===== config.mk =====
export PLATFORM = ihp-sg13g2
export DESIGN_NAME = wb_regfile_unit
export DESIGN_NICKNAME = d
export VERILOG_FILES = /design/src/rtl/wb_regfile_unit.sv
export SDC_FILE = /design/constraint.sdc
export NUM_CORES = 2
export LEC_CHECK = 0
export BUFFER_PORTS_ARGS = -buffer_cell sg13g2_buf_2
export CAP_MARGIN = 10
export CORE_MARGIN = 25
export CORE_UTILIZATION = 60
export CTS_BUF_LIST = sg13g2_buf_16
export CTS_CLUSTER_SIZE = 6
export DETAILED_ROUTE_END_ITERATION = 12
export GPL_TIMING_DRIVEN = 0
export PLACE_DENSITY = 0.86
export REMOVE_ABC_BUFFERS = 1
export SETUP_SLACK_MARGIN = 0.5
export SLEW_MARGIN = 20
export SYNTH_ARGS = -nofsm -noshare
export SYNTH_HDL_FRONTEND = slang
export SYNTH_SLANG_ARGS = --single-unit

===== constraint.sdc =====
create_clock -name clk -period 3.2 [get_ports clk]
set_clock_uncertainty 0.2 [all_clocks]
set_input_delay 0.64 -clock clk [delete_from_list [all_inputs] [get_ports clk]]
set_output_delay 0.64 -clock clk [all_outputs]
set_load 0.005 [all_outputs]

===== src/rtl/wb_regfile_unit.sv =====
// Write-back stage with integrated register file: selects destination/source per writeback
// type, extracts sub-word loads, stalls on late load data, and serves bypassed read ports.
module wb_regfile_unit #(
    parameter int unsigned DATA_W = 32,
    parameter int unsigned NREG   = 32,
    parameter int unsigned ADDR_W = 5,
    parameter int unsigned NREAD  = 2
) (
    input  logic                      clk,
    input  logic                      rst_n,
    input  logic                      wb_valid,
    output logic                      wb_ready,
    input  logic [2:0]                wb_type,
    input  logic [31:0]               wb_ir,
    input  logic [DATA_W-1:0]         alu_result,
    input  logic [DATA_W-1:0]         link_addr,
    input  logic [1:0]                ld_size,
    input  logic                      ld_signed,
    input  logic [1:0]                ld_offset,
    input  logic [DATA_W-1:0]         load_data,
    input  logic                      load_valid,
    input  logic [NREAD*ADDR_W-1:0]   rd_addr,
    output logic [NREAD*DATA_W-1:0]   rd_data,
    output logic                      fwd_en,
    output logic [ADDR_W-1:0]         fwd_addr,
    output logic [DATA_W-1:0]         fwd_data
);

    localparam int unsigned IDX_W   = (NREG > 1) ? $clog2(NREG) : 1;
    localparam int unsigned FIELD_W = 5;
    localparam logic [2:0] WB_RR    = 3'd1;
    localparam logic [2:0] WB_RM    = 3'd2;
    localparam logic [2:0] WB_LOAD  = 3'd3;
    localparam logic [2:0] WB_LINK  = 3'd4;

    typedef enum logic {
        RUN       = 1'b0,
        WAIT_LOAD = 1'b1
    } state_t;

    state_t               state;
    logic [DATA_W-1:0]    regs [NREG];
    logic [FIELD_W-1:0]   pend_dst;
    logic [1:0]           pend_size;
    logic [1:0]           pend_off;
    logic                 pend_sgn;

    logic [FIELD_W-1:0]   sel_dst;
    logic [DATA_W-1:0]    sel_data;
    logic                 do_write;
    logic                 start_wait;
    logic                 dst_ok;

    // Only the rt/rd fields of the instruction word matter here.
    logic unused_ir;
    assign unused_ir = ^{wb_ir[31:21], wb_ir[10:0]};

    // Little-endian lane select followed by sign/zero extension.
    function automatic logic [DATA_W-1:0] extract(
        input logic [DATA_W-1:0] d,
        input logic [1:0]        size,
        input logic              sgn,
        input logic [1:0]        off
    );
        logic [DATA_W-1:0] lane_b;
        logic [DATA_W-1:0] lane_h;
        lane_b = d >> {off, 3'b000};
        lane_h = d >> {off[1], 4'b0000};
        case (size)
            2'd0:    return sgn ? DATA_W'($signed(lane_b[7:0]))  : DATA_W'(lane_b[7:0]);
            2'd1:    return sgn ? DATA_W'($signed(lane_h[15:0])) : DATA_W'(lane_h[15:0]);
            default: return d;
        endcase
    endfunction

    // Decode the write committing at the next edge.
    always_comb begin
        sel_dst    = '0;
        sel_data   = '0;
        do_write   = 1'b0;
        start_wait = 1'b0;
        if (state == WAIT_LOAD) begin
            if (load_valid) begin
                do_write = 1'b1;
                sel_dst  = pend_dst;
                sel_data = extract(load_data, pend_size, pend_sgn, pend_off);
            end
        end else if (wb_valid) begin
            case (wb_type)
                WB_RR: begin
                    do_write = 1'b1;
                    sel_dst  = wb_ir[15:11];
                    sel_data = alu_result;
                end
                WB_RM: begin
                    do_write = 1'b1;
                    sel_dst  = wb_ir[20:16];
                    sel_data = alu_result;
                end
                WB_LOAD: begin
                    sel_dst = wb_ir[20:16];
                    if (load_valid) begin
                        do_write = 1'b1;
                        sel_data = extract(load_data, ld_size, ld_signed, ld_offset);
                    end else begin
                        start_wait = 1'b1;
                    end
                end
                WB_LINK: begin
                    do_write = 1'b1;
                    sel_dst  = FIELD_W'(31);
                    sel_data = link_addr;
                end
                default: ;
            endcase
        end
    end

    assign dst_ok   = (sel_dst != '0) && (32'(sel_dst) < NREG);
    assign fwd_en   = rst_n && do_write && dst_ok;
    assign fwd_addr = fwd_en ? ADDR_W'(sel_dst) : '0;
    assign fwd_data = fwd_en ? sel_data : '0;
    assign wb_ready = !rst_n || (state == RUN);

    // State, pending-load latches and register array.
    always_ff @(posedge clk) begin
        if (!rst_n) begin
            state     <= RUN;
            pend_dst  <= '0;
            pend_size <= '0;
            pend_off  <= '0;
            pend_sgn  <= 1'b0;
            for (int i = 0; i < int'(NREG); i++) begin
                regs[i] <= '0;
            end
        end else begin
            if (fwd_en) begin
                regs[IDX_W'(fwd_addr)] <= fwd_data;
            end
            if (state == RUN) begin
                if (start_wait) begin
                    state     <= WAIT_LOAD;
                    pend_dst  <= wb_ir[20:16];
                    pend_size <= ld_size;
                    pend_off  <= ld_offset;
                    pend_sgn  <= ld_signed;
                end
            end else if (load_valid) begin
                state <= RUN;
            end
        end
    end

    // Read ports with write-through bypass of the in-flight write.
    for (genvar p = 0; p < int'(NREAD); p++) begin : g_rd
        logic [ADDR_W-1:0] ra;
        logic [DATA_W-1:0] rv;
        assign ra = rd_addr[p*ADDR_W +: ADDR_W];
        always_comb begin
            rv = '0;
            if (fwd_en && (ra == fwd_addr)) begin
                rv = fwd_data;
            end else if ((ra != '0) && (32'(ra) < NREG)) begin
                rv = regs[IDX_W'(ra)];
            end
        end
        assign rd_data[p*DATA_W +: DATA_W] = rv;
    end

endmodule

# Word-level counts from Yosys, hierarchy flattened
# Memories as Yosys holds them, arrays and structs flattened.
# Index checks and enable logic that the tools add are counted.
# totals
regBits,11
ramBits,1024
mem_count,1
# memory_table
name,depth,word_bits,rd,rd_ports_with_merged_regs,write_ports,line,rtl
regs,32,32,2,0,32,42,logic [DATA_W-1:0] regs [NREG];
# op_classes
n_eq_ne,8
shifts,4
n_mux,38
bitwise,1
n_reduce_logical,16
# op_table
cell,n
32-bit 2-to-1 mux,14
32-bit one-hot mux with 2 select lines,2
32-bit one-hot mux with 3 select lines,1
32-bit by 5-bit right shift with 16-bit output,2
32-bit by 5-bit right shift with 8-bit output,2
32-bit OR reduction,1
5-bit 2-to-1 mux,5
5-bit one-hot mux with 3 select lines,1
5-bit nonzero test,3
1-bit 2-to-1 mux,14
5-bit equality test,2
3-bit by 2-bit equality test with 1-bit output (second input constant),2
2-bit by 1-bit equality test with 1-bit output (second input constant),2
1-bit logical AND,4
2-bit zero test,2
2-bit OR reduction,2
3-bit by 1-bit equality test with 1-bit output (second input constant),1
3-bit equality test (second input constant),1
3-bit OR reduction,1
1-bit one-hot mux with 2 select lines,1
2-bit AND reduction,1
1-bit zero test,1
1-bit logical OR,1
1-bit NOT,1

# Longest topological paths before layout
# depth
ltp_word,12
mapped_depth,15
depth_no_buf,8

# Worst setup path before layout
# OpenSTA, ideal clock, no wires.
# synth_path
path_type,input to output
from,input rd_addr[5]
to,output rd_data[35]
arrival_ps,1921
setup_slack_ps,439
stages,7
n_path_buf,3
path_cell_list,buf_2 > buf_2 > buf_1 > mux4_1 > mux4_1 > mux2_1 > mux2_1
# synth_between
elab_chain_len,3
word_cells_on_any_way,6
cone_classes,eq/ne: 1; mux: 2; reduce/logical: 2; memory: 1
# synth_rtl
element,line,rtl
from (decl),22,"input logic [NREAD*ADDR_W-1:0] rd_addr,"
"memory 32 x 32 bit, or another cell as far along",--,
32-bit 2-to-1 mux or 1-bit logical AND (tied branches),"163, 161",
32-bit 2-to-1 mux *,161,if (fwd_en && (ra == fwd_addr)) begin
to (decl),23,"output logic [NREAD*DATA_W-1:0] rd_data,"
# Every way passes the cells marked *; elsewhere a longest branch is shown, timed or not.

# Worst setup path in the final report
# layout_path
from,input rd_addr[2]
to,output rd_data[9]
# Same word-level chain as after synthesis.

==> impl.org <==
** Setup path
- Required time at the worst-slack endpoint :: 2360 ps
- The most critical setup path has its startpoint at rd_addr[2].
- Arr. time, crit path :: 3140 ps
- Crit path capture type :: output pin
- Traced cell by cell, the critical path runs through buf_2, buf_8, buf_2, buf_8, buf_4, mux2_1, a221oi_1, inv_1, o21ai_1, nor3_1, a21o_1, mux2_2, buf_2.
- The startpoint identified for the worst register-to-register timing path is state.
- Setup crit start kind :: primary input
- The most numerous cell type found on the critical path is buf_2.
- Critical-path cell with the highest stage delay :: o21ai_1
- Along the worst path, the maximum fanout reaches 8.
- The critical path is of the in -> out type.
- Slack of the worst reg-to-reg path :: -370 ps
- Largest stage delay on the critical path :: 280 ps

** Yosys
- Of the post-synthesis cell area, the dominant cell type holds 0.436.
- After synthesis, the most frequently instantiated cells are o21ai_1 (1,088), nand3_1 (1,084), dfrbpq_1 (1,003).
- In this run the mean area of a mapped cell was 20.8 sq um.
- Cell area after synthesis :: 113,000 sq um
- Leading register cell type out of synthesis :: dfrbpq_1
- After synthesis the netlist holds a flip-flop and latch count of 1,003.
- By area the synthesized netlist is led by dfrbpq_1 (44%), mux4_1 (18%), o21ai_1 (8.8%), nand3_1 (8.7%), buf_8 (4.4%).
- Count of cell types in the netlist :: 36
- Synthesis handed over a netlist of 5,415 instances.
- Yosys instantiated no cell more often than o21ai_1.
- Summed over all instances, the cell type with the most area after synthesis is dfrbpq_1.
- Yosys Warn Count :: 1
- Seq/Total Area, Yosys :: 0.436

** STA
- The number of hold violations in the final report was 0.
- Of the available clock period, the critical path in the final layout requires 1.24.
- The final count of pins violating max slew came to 0.
- Setup violations remaining at the end of the flow were counted as 270.
- After layout, the worst setup slack is -775 ps.
- The max-fanout violation count is 2.
- Actual transition at the worst max-transition pin :: 709 ps
- Headroom to the max-slew limit :: 0.717
- After routing, the total negative slack on setup checks comes to -66,090 ps.
- Setup repair after global routing could not meet its margin everywhere.
- Highest clock rate :: 252 MHz
- Shortest period the worst path allows :: 3980 ps

** Placement
- Summing all placed instances gives a cell area of 117,000 sq um.
- Port buffering added 230 buffers.
- Worst slack at placement :: -2520 ps
- At the end of routability-driven placement, the weighted congestion stood at 0.543.
- Detailed placement HPWL :: 263 mm

** CTS
- After clock tree synthesis, the flow added hold-fix buffers numbering 0.
- Bufs on Longest Clock Path :: 4
- CTS saw 1,003 sinks.
- Clock-pin slew was measured on the worst setup and hold paths at 20 ps.
- Clock tree from TritonCTS :: done
- At the later pin of the worst-skew pair, clock insertion delay measures 440 ps.
- CTS H-tree depth :: 5
- Clock buffer count from CTS :: 217
- Clock tree synthesis selected as its root buffer the cell buf_16.

** Detailed routing
- The detailed router placed 79,300 vias in this run.
- DRC violations left :: 0
- Antenna-violating nets left :: 0
- Number of optimization iterations in the first detailed-route pass :: 8
- The detailed router finished its first iteration with 19,000 violations.
- Routed wire length :: 577 mm
- After detailed routing, the number of vias per cell comes to 10.6.
- Dividing the detail-routed wire length by the instance count gives 76.9 um.

** Job
- Maximum Capacitance Violations :: 0

** Pwr
- Peak supply drop :: 0.00639 V
- Dividing total power by cell area gives a power density of 254 nW/um^2.
- The design draws 35,700 uW.
- Static Leakage :: 4.43 uW

** Status
- Status :: finished with violations
- The final reports fail on fanout limit, setup timing.

** Die
- The die is 483 um tall.
- Number of top-level pins :: 253
- The floorplan has 114 rows.
- From left edge to right edge, the die measures 483 um.
- For this floorplan the total number of well-tap instances is 0.
- The die covers 233,000 sq um.
- Standard cell core area :: 186,000 sq um
- Initial cell density of the core :: 0.604

** Global routing
- Via count of the first global-routing pass :: 62,400
- Sum of overflow across all layers after global routing :: 0
- Antenna violations before repair :: 8
- Global-route wire length before repair :: 626 mm
- Entering global routing, the biggest net connects 17 pins.
- For this run, the total global-route usage over all layers was measured as 0.245.

** Final layout
- In the final layout, the share of cells above drive strength 1 is 0.167.
- The net count of the finished layout is 7,631.
- Area Overhead vs Synth :: 24.6%
- Design Area, Final :: 140,000 sq um

** Min path
- Startpoint of the most critical hold path :: regs[16][16]
- The min-delay analysis places its worst path in the category reg -> reg.
[repair_timing]
| item | in CTS | in global routing |
|---|---|---|
| endpoints found under the setup margin | 1103 | 919 |
| setup buffers | 216 | 146 |
| cloned | 0 | 0 |
| gates resized for setup | 1246 | 365 |
| pin swaps | 99 | 72 |
[power breakdown]
group	switching (uW)	internal, uW
clock network	5620	10200
registers	2.65	17000
logic	1600	1220
[critical path, delay by kind of cell]
kind            cells  cell delay, ps
mux                 2             420
buf+inv             7            1180
compound gates      3             690
simple gates        1             200
[layout by cell type, fill, tap and decap left out, types with 7 or more instances in the layout]
cell type  instances
or3_2              7
inv_8             24
nand4_1           19
nor3_1            14
inv_4              7
mux4_1           531
nand2_1           52
buf_16           373
nand2_2           37
o21ai_1         1088
buf_2            380
a21oi_1           95
and2_1            13
or3_1              8
a22oi_1          124
nor2b_1           45
buf_8            192
nor2_2            13
nor2b_2            7
and3_1             7
a221oi_1          32
a21o_1            41
buf_4            148
mux2_2            32
nor2_1            23
buf_1            760
antennanp         18
mux2_1           191
or2_1              7
inv_1             71
dfrbpq_1        1002
nand3_1         1084
nand2b_1          16
tiehi           1003
[stage by stage]
stage / util / hold slack [ps] / std cells
after detailed placement: 0.625 / 91.8 / 6900
after global routing: 0.753 / 117 / 7504
after floorplan: - / 74.1 / 5634
final: 0.753 / 105 / 7507
after CTS: 0.730 / 98.0 / 7343
after global placement: 0.585 / 85.0 / 5864
[cell type report]
class	instances	area, sq um
fill	5687	46000
sequential	1003	49100
multi-input combinational	3523	50300
clock inverter	2	16.3
clock buffer	225	10200
tie	1003	7280
timing repair buffer	1628	22400
inverter	105	918
antenna	18	98.0
[final timing paths]
kind                  end  cells past startpoint
max            rd_data[9]                     13
min          regs[16][16]                      2
max reg2reg   regs[23][1]                     14
min reg2reg  regs[16][16]                      2
[layer usage]
metal	GRT usage	wire length (um)
Metal3	0.328	184000
Metal2	0.505	175000
Metal5	0.0272	41600
Metal4	0.148	177000
[cells by family after synthesis]
logic type	share of synthesized area
other	0.0000645
and+or+nand+nor	0.110
AOI/OAI and AO/OA	0.117
DFF	0.436
buffers and inverters	0.120
xor gates and xnor gates	0.000902
muxes	0.216
[registers in the layout, summed over array words and instances (netlist names)]
| name | cells |
|---|---|
| regs | 992 |
| pend_dst | 5 |
| pend_off | 2 |
| pend_size | 2 |
| pend_sgn | 1 |
| state | 1 |
Power figures use the tool's default switching activity.
